## config.mk

```make
export PLATFORM = asap7
export DESIGN_NAME = pwls_output_mixer
export DESIGN_NICKNAME = d
export VERILOG_FILES = /design/src/rtl/pwls_output_mixer.sv
export SDC_FILE = /design/constraint.sdc
export NUM_CORES = 1
export LEC_CHECK = 0
export ABC_AREA = 1
export BUFFER_PORTS_ARGS = -buffer_cell BUFx2_ASAP7_75t_R
export CAP_MARGIN = 20
export CORE_UTILIZATION = 58
export CORNER = BC
export CTS_CLUSTER_DIAMETER = 40
export CTS_CLUSTER_SIZE = 28
export DETAILED_ROUTE_END_ITERATION = 8
export PLACE_DENSITY = 0.79
export SLEW_MARGIN = 20
export SYNTH_ARGS = -nofsm -noshare
export SYNTH_HDL_FRONTEND = slang
export SYNTH_SLANG_ARGS = --single-unit
```

## constraint.sdc

```tcl
# times in ps, capacitances in fF
create_clock -name clk -period 350 [get_ports clk]
set_clock_uncertainty 5 [all_clocks]
set_input_delay 35 -clock clk [delete_from_list [all_inputs] [get_ports clk]]
set_output_delay 35 -clock clk [all_outputs]
set_load 5 [all_outputs]
```

## src/rtl/pwls_output_mixer.sv

```systemverilog
// rtl/pwls_output_mixer.sv - per-frame channel mixer with saturating master shift and delta-sigma output
// Sums one sample per channel per frame, flags duplicate/missing channels, and drives a 1-bit modulator.
module pwls_output_mixer #(
   parameter int BITS         = 12,
   parameter int NUM_CHANNELS = 4,
   parameter int CH_BITS      = 2
) (
   input  logic                clk,
   input  logic                rst_n,
   input  logic [BITS-1:0]     sample_in,
   input  logic                sample_valid,
   input  logic [CH_BITS-1:0]  sample_channel,
   input  logic                sample_last,
   input  logic [CH_BITS:0]    master_shift,
   output logic [BITS-1:0]     out_sample,
   output logic                frame_strobe,
   output logic                pdm_out,
   output logic                overrun,
   output logic                underrun,
   input  logic                clear_flags
);

   localparam int AW = BITS + CH_BITS;
   localparam logic signed [AW-1:0] SAT_HI = AW'((1 << (BITS - 1)) - 1);
   localparam logic signed [AW-1:0] SAT_LO = ~SAT_HI;

   logic signed [AW-1:0]       acc;
   logic [NUM_CHANNELS-1:0]    rx;
   logic [BITS-1:0]            ds;

   logic [NUM_CHANNELS-1:0]    ch_bit;
   logic [NUM_CHANNELS-1:0]    rx_all;
   logic                       dup;
   logic                       accept;
   logic                       commit;
   logic signed [AW-1:0]       sample_ext;
   logic signed [AW-1:0]       acc_next;
   logic [CH_BITS:0]           sh_eff;
   logic signed [AW-1:0]       scaled;
   logic signed [AW-1:0]       sat;
   logic [BITS:0]              ds_sum;

   always_comb begin
      ch_bit     = NUM_CHANNELS'(1) << sample_channel;
      rx_all     = rx | ch_bit;
      dup        = rx[sample_channel];
      accept     = sample_valid & ~dup;
      commit     = sample_valid & sample_last;
      sample_ext = {{CH_BITS{sample_in[BITS-1]}}, sample_in};
      acc_next   = accept ? (acc + sample_ext) : acc;
      sh_eff     = (master_shift > (CH_BITS+1)'(CH_BITS)) ? (CH_BITS+1)'(CH_BITS) : master_shift;
      scaled     = acc_next >>> sh_eff;
      if (scaled > SAT_HI) begin
         sat = SAT_HI;
      end else if (scaled < SAT_LO) begin
         sat = SAT_LO;
      end else begin
         sat = scaled;
      end
      // Offset-binary view of the held sample: flipping the sign bit maps -2^(BITS-1) to 0.
      ds_sum = {1'b0, ds} + {1'b0, ~out_sample[BITS-1], out_sample[BITS-2:0]};
   end

   always_ff @(posedge clk) begin
      if (!rst_n) begin
         acc          <= '0;
         rx           <= '0;
         ds           <= '0;
         out_sample   <= '0;
         frame_strobe <= 1'b0;
         pdm_out      <= 1'b0;
         overrun      <= 1'b0;
         underrun     <= 1'b0;
      end else begin
         frame_strobe <= commit;
         if (commit) begin
            out_sample <= sat[BITS-1:0];
            acc        <= '0;
            rx         <= '0;
         end else if (accept) begin
            acc <= acc_next;
            rx  <= rx_all;
         end

         if (sample_valid && dup) begin
            overrun <= 1'b1;
         end else if (clear_flags) begin
            overrun <= 1'b0;
         end

         if (commit && !(&rx_all)) begin
            underrun <= 1'b1;
         end else if (clear_flags) begin
            underrun <= 1'b0;
         end

         ds      <= ds_sum[BITS-1:0];
         pdm_out <= ds_sum[BITS];
      end
   end

endmodule

```

== Word-level counts from Yosys, hierarchy flattened ==
Cells that the tools add are included.
Storage, ports and cells
  word-level logic and storage cells: 38
  register bits: 46
  latch bits: 0
  input port bits: 22
  memories: 0
  bits in writable memories: 0
  output and inout port bits: 16
  bits in read-only memories: 0
Cells by class
  bitwise gates (word level): 6
  $lt $le $gt $ge: 4
  reductions and logical operators: 7
  add/subtract/negate cells: 2
  shift-type cells: 2
  div/mod/pow operators: 0
  multiplexer cells: 9
  equal/unequal tests: 0
  $mul: 0
Operators with widths (number)
  2-to-1 mux 12 bit: 2
  adder 14 x 12 -> 14 bit: 1
  greater-than comparator 14 x 12 -> 1 bit (second input constant): 1
  < comparator 14 x 12 -> 1 bit (second input constant): 1
  2-to-1 mux 14 bit: 1
  >>> shifter 14 x 3 -> 14 bit: 1
  adder 12 x 12 -> 13 bit: 1
  2-to-1 mux 1 bit: 4
  OR 4 bit: 1
  AND reduction 4 bit: 1
  nonzero test 2 bit: 2
  left shift 1 x 2 -> 4 bit (first input constant): 1
  greater-than comparator 3 x 2 -> 1 bit (second input constant): 1
  < comparator 2 x 3 -> 1 bit (second input constant): 1
  2-to-1 mux 3 bit: 1
  inverter 1 bit: 3
  AND 1 bit: 2
  binary-select mux 1 bit (select 2 bit): 1
  logical AND 1 bit: 2
  OR reduction 2 bit: 1
  logical NOT 1 bit: 1

== Longest topological paths before layout ==
Gate-level depths: netlist (run 1).
  word-level depth: 9
  mapped depth: 16
  depth with buffers taken out: 15

== Least setup slack after synthesis (run 1) ==
No wires, ideal clock.
  kind: reg2reg
  start: register acc[1]
  end: register out_sample[0]
  path buffers: 1
  period minus slack after synthesis: 283.1 ps
  data required time: 331.2 ps
  cell stages (with the launch flop): 16
  library setup time: 13.8 ps
  arrival time: 264.3 ps
  slack: 66.9 ps
  cell sequence: DFFHQNx1 -> INVx1 -> FAx1 -> NOR2x1 -> INVx1 -> AOI21x1 -> NAND3x2 -> INVx2 -> NOR3x1 -> OAI21x1 -> NAND2x2 -> NOR2x1 -> NOR2x2 -> BUFx12f -> AOI21x1 -> OAI21x1
On the way
  cells in the longest elaborated chain, start to end: 6
  elaborated cells between the ends (all ways): 7
  classes of those cells: add/sub (1); order compare (2); shift (1); mux (3)
Ends and longest elaborated chain
  start: declaration: line 27  | logic signed [AW-1:0] acc;
  start signal: assignment: line 81  | acc <= acc_next;
  adder 14 x 12 -> 14 bit: line 50  | acc_next = accept ? (acc + sample_ext) : acc;
  2-to-1 mux 14 bit (*): line 50
  >>> shifter 14 x 3 -> 14 bit (*): line 52  | scaled = acc_next >>> sh_eff;
  < comparator 14 x 12 -> 1 bit: line 55  | end else if (scaled < SAT_LO) begin
  2-to-1 mux 12 bit: line 55
  2-to-1 mux 12 bit (*): line 53  | if (scaled > SAT_HI) begin
  end signal: assignment: line 77  | out_sample <= sat[BITS-1:0];
  end: declaration: line 15  | output logic [BITS-1:0] out_sample,
Every way passes the cells marked *; elsewhere a longest branch is shown, timed or not.
A chain may end at the register's enable or synchronous reset.

== Worst setup path after layout (run 1) ==
  start: register acc[1]
  end: register out_sample[4]
Same word-level chain as after synthesis.

==> results.md, run 1 <==
- CP delay by family, top: simple AND/OR/NAND/NOR gates
- Final ANT Viol Nets: 0
- Hold Path Sink: frame_strobe
- Commonest non-fill, non-tap cell in the layout: INVx1
- Critical path data required time: approximately 370 ps
- Worst Tran Pin Value: about 110 ps
- WP buf/inv: 3
- Synth top area cells: DFFHQNx1 (23%), NOR2x1 (9.9%), NAND2x1 (9.0%)
- Synth area leader: DFFHQNx1
- Die ar.: roughly 140 sq um
- Slowest cell on crit path: DFFHQNx1
- Hold WC Path Type: in2reg
- Setup ws final: roughly 40 ps
- Synth top area share: a little under a quarter
- Vias per Instance: roughly 6.5
- DRC Markers: 0
- Crit path kind: reg2reg
- DP HPWL: approximately 850 um
- Num rows: 36
- Reg2reg end: out_sample[4]
- CTS tree: done
- Dpl cells: about 600
- Max-Cap Viols: 0
- Post-synthesis cell area: about 58 sq um
- Final GP Congestion: approximately 0.56
- Pre-antenna DRT Iters: 3
- Final hold vios: 0
- Drt wl/cell: between 1.5 and 2 um
- Startpoint class of the critical path: flip-flop
- Final worst path period share: between 80% and 90%
- Syn_nets: 529
- IO Port Bufs: 37
- GRT M3 Usage: between 10% and 20%
- Accumulated negative setup slack: 0 ps
- Busiest grt layer: M2
- Postcts setup bufs: 0
- YS warnings: 1
- FF-to-FF setup slack: just under 40 ps
- Clock slew at reported path FFs: around 32 ps
- Worst skew pair latency: roughly 43 ps
- M2 Usage GRT: around a fifth
- Power Density: a little under 10000 nW/um^2
- Crit-path cells: INVx1 -> FAx1 -> NOR2x1 -> INVx1 -> AOI21x1 -> NAND3x2 -> INVx2 -> NOR3x1 -> OAI21x1 -> NAND2x2 -> NOR2x1 -> NOR2x2 -> AOI21x1 -> OAI21x1
- Yosys cell types: 35
- Worst Hold Depth: 2
- GR Util M4: 2.14%
- IO Count: 38
- CP max FO: 11
- Final setup vio count: 0
- DIE WIDTH: 12.0 um
- Layout area overhead: 8.28%
- VDD IR-drop max: roughly 0.0029 V
- Initial drt markers: between 40 and 50
- Filler cells: 560
- Critical Path AT: approximately 340 ps
- Share of cells above drive strength 1: between 20% and 30%
- Core ar.: 97.1 sq um
- Setup repair after global routing missed its margin: no
- CTS Buf Count: 5
- Relative slew slack: between 60 and 70%
- Hold_sp: sample_valid
- Reg2Reg Launch Point: acc[1]
- Fin area: between 60 and 70 sq um
- Synth Area per Inst: 0.116 sq um
- Cell Area, Placed: approximately 62 sq um
- Peak Freq: about 3200 MHz
- Vias in the first global route: around 3800
- Register-to-Register Path Depth: 14
- N_diodes: 0
- DR vias: just under 4000
- Layout Cells excl Fill: roughly 600
- Pre-CTS setup slack: ~50 ps
- Seq/Total Area, Yosys: between 20% and 30%
- Final nets: 566
- Initial Utilization: about 60%
- Clock buffer depth: 2
- Status: completed
- Min Tclk post-route: between 300 and 400 ps
- Resize count post-CTS: 0
- Yosys reg bits: between 40 and 50
- CTS sink cnt: 46
- Crit path capture type: flip-flop
- First-pass GRT wire length: ~1700 um
- Count of pins over their slew limit: 0
- Crit-path max cell delay: 53 ps
- Final WL: a little over 1000 um
- Height of the chip: 12.0 um
- Grt ovf: 0
- CTS Root Cell: BUFx2
- Synth Instances: approximately 500
- Largest net degree at the start of global routing: 21
- Hold buffer count at cts: 0
- Commonest cells after routing, fill and taps aside: INVx1 (81), NOR2x1 (66), NAND2x1 (60)
- H-tree Lvls: 2
- Leak: 40.5 nW
- Total global-route track usage: around 8.9%
==> worst max path at each step <==
stage,end,slack (ps),start,depth (start not counted)
floorplan,out_sample[0],67,acc[1],15
global placement,out_sample[1],54,sample_in[0],16
detailed placement,out_sample[7],50,acc[1],14
CTS,out_sample[5],41,acc[1],14
global route,out_sample[5],28,acc[1],14
finish,out_sample[4],40,acc[1],14
==> registers in the layout (all words and copies together) (netlist names) <==
signal and count:
acc 14, ds 12, out_sample 12, rx 4
frame_strobe 1, overrun 1, pdm_out 1, underrun 1
==> worst register-to-register path, delay by kind of cell, from the launching register on <==
kind / cells / stage delay (ps)
DFF: 1 / 53
adders and majority gates: 1 / 31
AOI/OAI and AO/OA: 4 / 57
and+or+nand+nor: 6 / 107
buffers and inverters: 3 / 44
==> cell usage after synthesis (all sizes together) <==
cell type	instances
AO32	1
AO22	1
OAI21	44
NAND2	65
AND2	32
NAND3	6
INV	85
NOR3	4
MAJ	3
AOI211	1
AND3	6
DFFHQN	46
AOI21	42
AO21	19
OA211	4
NOR2	74
BUF	10
OR2	2
XNOR2	11
AOI221	1
OA21	12
FA	4
OA22	1
XOR2	23
OAI22	6
==> metrics by stage <==
stage / power (W) / hold WS [ps] / util (%)
2_1_floorplan: 0.000469 / 32.0 / -
3_5_place_dp: 0.000498 / 36.6 / 64.0
3_3_place_gp: 0.000496 / 36.7 / 64.0
5_1_grt: 0.000640 / 1.40 / 65.0
6_report: 0.000619 / 3.56 / 65.0
4_1_cts: 0.000621 / 0.0117 / 64.9
==> kinds of logic (layout without fill, tap and decap cells) <==
kind of cell             count (synthesis)  count (layout)  synth area share [%]
flip-flops                              46              46                  23.0
AO/OA/AOI/OAI                          132             132                  25.8
adder cells (fa/ha/maj)                  7               7                  2.08
AND/OR/NAND/NOR                        189             189                  31.3
buffers and inverters                   95             132                  8.38
XOR/XNOR                                34              34                  9.38
==> power by group <==
part	total [W]	leakage (nW)	internal (W)	switching [W]
Sequential	0.000235	7.51	0.000220	0.0000150
Clock	0.000128	0.718	0.0000612	0.0000672
Combinational	0.000256	32.2	0.000103	0.000153
Total	0.000619	40.5	0.000385	0.000235
==> per-layer routing <==
metal	routed length (um)	share of wire, %
M3	504	50
M2	414	41
M4	76	7.5
M6	0	0
M7	0	0
M5	19	1.9
==> layout make-up <==
cell class	instances	area, sq um	area share (%)
clock buffers	7	0.875	1.39
repair buffers	40	2.95	4.67
flip-flops and latches	46	13.4	21.3
inverters	85	3.79	6.01
multi-input cells	362	40.0	63.4
well taps	72	2.10	3.33
(Power assumes the default switching activity.)
==> run 2, diff against run 1 <==
--- a/config.mk
+++ b/config.mk
@@ -8,12 +8,14 @@
 export ABC_AREA = 1
 export BUFFER_PORTS_ARGS = -buffer_cell BUFx2_ASAP7_75t_R
 export CAP_MARGIN = 20
-export CORE_UTILIZATION = 58
+export CELL_PAD_IN_SITES_DETAIL_PLACEMENT = 0
+export CELL_PAD_IN_SITES_GLOBAL_PLACEMENT = 2
+export CORE_UTILIZATION = 39
 export CORNER = BC
 export CTS_CLUSTER_DIAMETER = 40
 export CTS_CLUSTER_SIZE = 28
 export DETAILED_ROUTE_END_ITERATION = 8
-export PLACE_DENSITY = 0.79
+export PLACE_DENSITY_LB_ADDON = 0.1
 export SLEW_MARGIN = 20
 export SYNTH_ARGS = -nofsm -noshare
 export SYNTH_HDL_FRONTEND = slang
==> run 2 against run 1 <==
Combinational power about the same. Largest cell class unchanged. Via count down 3.6%. Worst setup slack better by 7.1 ps. Maximum frequency up 2.3%. Sequential cell count unchanged. Critical path depth unchanged. Cell count up 2.8%. Power up 1.7%. Worst hold slack worse by 1.2 ps. First-iteration DRC count down 47%. Highest routed layer unchanged. Sequential share of layout area down 0.22 points. Non-clock buffer count up 1.
==> results.md, run 2 (synthesis gave the netlist of run 1 again) <==
- Status: completed
- IO Count: 38
- Height of the chip: 14.2 um
- Wl on M2: around 450 um
- Crit-path max cell delay: between 50 and 60 ps
- Initial drt markers: 23
- Final worst path period share: roughly 87%
- CTS tree: done
- DIE WIDTH: 14.2 um
- CTS Buf Count: 5
- Final setup vio count: 0
- Vias per Instance: between 6 and 7
- Worst skew pair latency: approximately 44 ps
- Clock buffer depth: 2
- DRC Markers: 0
- Count of pins over their slew limit: 0
- Share of cells above drive strength 1: between 20 and 30%
- Power Density: 9880 nW/um^2
- CP max FO: 11
- IO Port Bufs: 37
- CTS Root Cell: BUFx4
- WP buf/inv: 3
- Final ANT Viol Nets: 0
- H-tree Lvls: 2
- Layout area overhead: 9.41%
- Vias in the first global route: 3600
- Pre-antenna DRT Iters: 3
- Drt wl/cell: between 1.5 and 2 um
- Hold WC Path Type: in2reg
- Min Tclk post-route: 303 ps
- Total power: 0.000630 W
- DP HPWL: 872 um
- Setup repair after global routing missed its margin: no
- Commonest non-fill, non-tap cell in the layout: INVx1
- Num rows: between 40 and 50
- Core ar.: ~140 sq um
- Peak Freq: 3300 MHz
- Accumulated negative setup slack: 0 ps
- Max reg flops: 14
- Crit-path cells: INVx1 -> FAx1 -> NOR2x1 -> INVx1 -> AOI21x1 -> NAND3x2 -> INVx2 -> NOR3x1 -> OAI21x1 -> NAND2x2 -> NOR2x1 -> NOR2x2 -> AOI21x1 -> OAI21x1
- N_diodes: 0
- Final nets: between 500 and 600
- Total global-route track usage: under 10%
- CP delay by family, top: simple AND/OR/NAND/NOR gates
- Final WL: 1030 um
- First-pass GRT wire length: about 1700 um
- Clock slew at reported path FFs: ~20 ps
- Initial Utilization: approximately 40%
- Biggest register: acc
- M4 routed WL: about 46 um
- Resize count post-CTS: 0
- Crit path capture type: flip-flop
- Slowest cell on crit path: DFFHQNx1
- Grt ovf: 0
- Die ar.: between 200 and 250 sq um
- VDD IR-drop max: 0.00265 V
- Hold buffer count at cts: 1
- Final hold vios: 0
- Largest regs: acc: 14 flops, ds: 12 flops, out_sample: 12 flops
- Max-Cap Viols: 0
- CTS sink cnt: 46
- Worst Tran Pin Value: 104 ps
- Critical Path AT: between 300 and 400 ps
- Relative slew slack: 67.5%
- Postcts setup bufs: 0
- Largest net degree at the start of global routing: 20
- Crit path kind: reg2reg
- Hold_ws: about 2.4 ps
- WL M3: slightly below 500 um
- DR vias: 3806
- Final GP Congestion: 0.541
- Startpoint class of the critical path: flip-flop
- Leak: around 41 nW
- Critical path data required time: 377 ps
- Commonest cells after routing, fill and taps aside: INVx1 (81), NOR2x1 (66), NAND2x1 (60)
## run 2: cell types whose count changed in the layout (fill, tap and decap cells not counted)
cell / change
BUFx24: -1
BUFx3: +1
BUFx4: +5
BUFx2: -6
BUFx12: +2
## run 2: report_power, final
part           total [W]  internal, W  switching (W)
Clock           0.000141    0.0000729      0.0000682
Combinational   0.000253     0.000103       0.000150
Sequential      0.000235     0.000220      0.0000153
Total           0.000630     0.000396       0.000234
## run 2: final cells by class
type	instances	area, sq um
timing repair buffer	41	3.03
fill	789	80.6
clock buffer	7	0.977
tap	88	2.57
multi-input combinational	362	40.0
sequential	46	13.4
inverter	85	3.79
## run 2: final timing paths
kind                        from        endpoint  slack, ps  cells past startpoint
setup reg to reg          acc[1]   out_sample[2]         47                     14
hold / removal      sample_valid    frame_strobe          2                      2
setup / recovery          acc[1]   out_sample[2]         47                     14
hold reg to reg   out_sample[11]  out_sample[11]         38                      1
## run 2: metrics by stage
step / instances / instance area (sq um) / utilization (%) / worst slack [ps]
after floorplan: 503 / 58.3 / - / 66.9
after global placement: 621 / 62.7 / 43.4 / 52.1
after detailed placement: 621 / 62.7 / 43.4 / 49.8
after CTS: 629 / 63.8 / 44.2 / 44.5
after global routing: 629 / 63.8 / 44.2 / 31.4
final: 629 / 63.8 / 44.2 / 46.7
## run 2: layer usage
layer	global-route usage, %	share of wire, %
M2	15.8	44
M5	1.90	2.9
M7	0	0
M3	13.2	48
M4	1.42	4.5
M6	0	0
==> run 3, diff against run 2 <==
--- a/config.mk
+++ b/config.mk
@@ -12,7 +12,7 @@
 export CELL_PAD_IN_SITES_GLOBAL_PLACEMENT = 2
 export CORE_UTILIZATION = 39
 export CORNER = BC
-export CTS_CLUSTER_DIAMETER = 40
+export CTS_CLUSTER_DIAMETER = 50
 export CTS_CLUSTER_SIZE = 28
 export DETAILED_ROUTE_END_ITERATION = 8
 export PLACE_DENSITY_LB_ADDON = 0.1
==> constraint.sdc (replaced) <==
# times in ps, capacitances in fF
create_clock -name clk -period 311 [get_ports clk]
set_clock_uncertainty 5 [all_clocks]
set_input_delay 31.1 -clock clk [delete_from_list [all_inputs] [get_ports clk]]
set_output_delay 31.1 -clock clk [all_outputs]
set_load 5 [all_outputs]
==> run 3 against run 2 <==
Sequential cell count unchanged. Power up 14%. Worst hold slack better by 1.6 ps. Core utilization up 0.36 points. Wire length up 1.2%. Combinational power up 14%. Worst setup slack worse by 24 ps. Die area unchanged.
==> results.md, run 3 (synthesis gave the netlist of run 1 again) <==
- Status: completed
- Top layer in use: M5
- IO Port Bufs: 37
- CTS Root Cell: BUFx4
- Final ANT Viol Nets: 0
- Final nets: between 500 and 600
- Initial drt markers: 40
- CTS Buf Count: 5
- Commonest cells after routing, fill and taps aside: INVx1 (81), NOR2x1 (66), NAND2x1 (60)
- Die ar.: slightly above 200 sq um
- CP delay by family, top: simple AND/OR/NAND/NOR gates
- Critical path data required time: about 340 ps
- Total global-route track usage: 6.70%
- Worst skew pair latency: between 40 and 50 ps
- Layout area overhead: 10.3%
- Final hold vios: 0
- Setup repair after global routing missed its margin: no
- Peak Freq: ~3500 MHz
- IO Count: 38
- VDD IR-drop max: 0.00361 V
- Hold WC Path Type: in2reg
- N_diodes: 0
- Wl on M2: about 460 um
- Crit path kind: reg2reg
- Largest regs: acc: 14 flops, ds: 12 flops, out_sample: 12 flops
- CP max FO: 11
- Crit-path max cell delay: between 40 and 50 ps
- Min Tclk post-route: 288 ps
- Filler cells: approximately 800
- Final GP Congestion: 0.534
- M4 routed WL: a little under 40 um
- Clock slew at reported path FFs: between 20 and 25 ps
- Resize count post-CTS: 0
- Slowest cell on crit path: DFFHQNx1
- Hold_ws: 4.00 ps
- Grt ovf: 0
- Drt wl/cell: about 1.6 um
- Accumulated negative setup slack: 0 ps
- Clock buffer depth: 2
- Final WL: around 1000 um
- Max-Cap Viols: 0
- Final worst path period share: between 90% and 100%
- Relative slew slack: 67.1%
- First-pass GRT wire length: around 1700 um
- Max reg flops: 14
- WL M3: 509 um
- Leak: ~40 nW
- Largest net degree at the start of global routing: 20
- Biggest register: acc
- Critical Path AT: ~320 ps
- Count of pins over their slew limit: 0
- Num rows: 44
- CP dominant cell by count: NOR2x1
- Crit-path cells: NOR2x1 -> FAx1 -> NOR2x1 -> INVx1 -> AOI21x1 -> NAND3x2 -> INVx2 -> NOR3x1 -> OAI21x1 -> NAND2x2 -> NOR2x1 -> NOR2x2 -> AOI21x1 -> OAI21x1
- DP HPWL: around 880 um
- CTS tree: done
- CTS sink cnt: 46
- Share of cells above drive strength 1: 29.1%
- Vias per Instance: approximately 6.1
- DRC Markers: 0
- H-tree Lvls: 2
- Commonest non-fill, non-tap cell in the layout: INVx1
- Final setup vio count: 0
- DR vias: 3864
- WP buf/inv: 2
- Vias in the first global route: approximately 3700
- Initial Utilization: between 40% and 50%
- Pre-antenna DRT Iters: 2
- Core ar.: between 100 and 150 sq um
- Height of the chip: 14.2 um
- Startpoint class of the critical path: flip-flop
- Power Density: ~11000 nW/um^2
- DIE WIDTH: between 10 and 15 um
- Worst Tran Pin Value: roughly 110 ps
- Crit path capture type: flip-flop
run 3: cell count changes in the layout (fill, tap and decap cells not counted), sizes merged:
| cell | previous run | this run |
|---|---|---|
| BUF | 48 | 53 |
| INV | 85 | 86 |
run 3: final timing paths:
check,start,to,cells after the start,slack (ps)
setup / recovery,acc[0],out_sample[0],14,23
hold / removal,rst_n,ds[10],2,4
setup reg to reg,acc[0],out_sample[0],14,23
hold reg to reg,out_sample[11],out_sample[11],1,37
run 3: stage by stage:
step	power, W	cell area [sq um]	util [%]	setup WS [ps]	cells
final	0.000720	64.3	44.5	22.7	635
after global routing	0.000745	64.3	44.5	9.04	635
after detailed placement	0.000562	63.0	43.6	16.5	624
after CTS	0.000726	64.3	44.5	22.2	635
after global placement	0.000561	63.0	43.6	17.6	624
after floorplan	0.000528	58.3	-	27.9	503
run 3: what timing repair did:
item	in CTS	in global routing
hold buffers	3	0
setup endpoints to repair	0	0
setup buffers	0	0
hold endpoints to repair	2	0
run 3: power breakdown:
group,switching (W),total (W),internal [W]
clock network,0.0000808,0.000168,0.0000872
logic,0.000170,0.000288,0.000118
registers,0.0000167,0.000264,0.000248
run 3: routing by layer:
metal	global-route usage [%]	up-vias
M5	1.86	0
M3	13.3	88
M2	15.8	2092
M7	0	-
M6	0	0
M1	-	1656
M4	1.58	28
run 3: final cells by class:
class	count	area (sq um)	share of cell area, %
inverters	85	3.79	5.90
flip-flops and latches	46	13.4	20.9
well taps	88	2.57	3.99
multi-input cells	362	40.0	62.2
clock buffers	7	1.02	1.59
clock inverters	1	0.0729	0.113
repair buffers	46	3.44	5.35
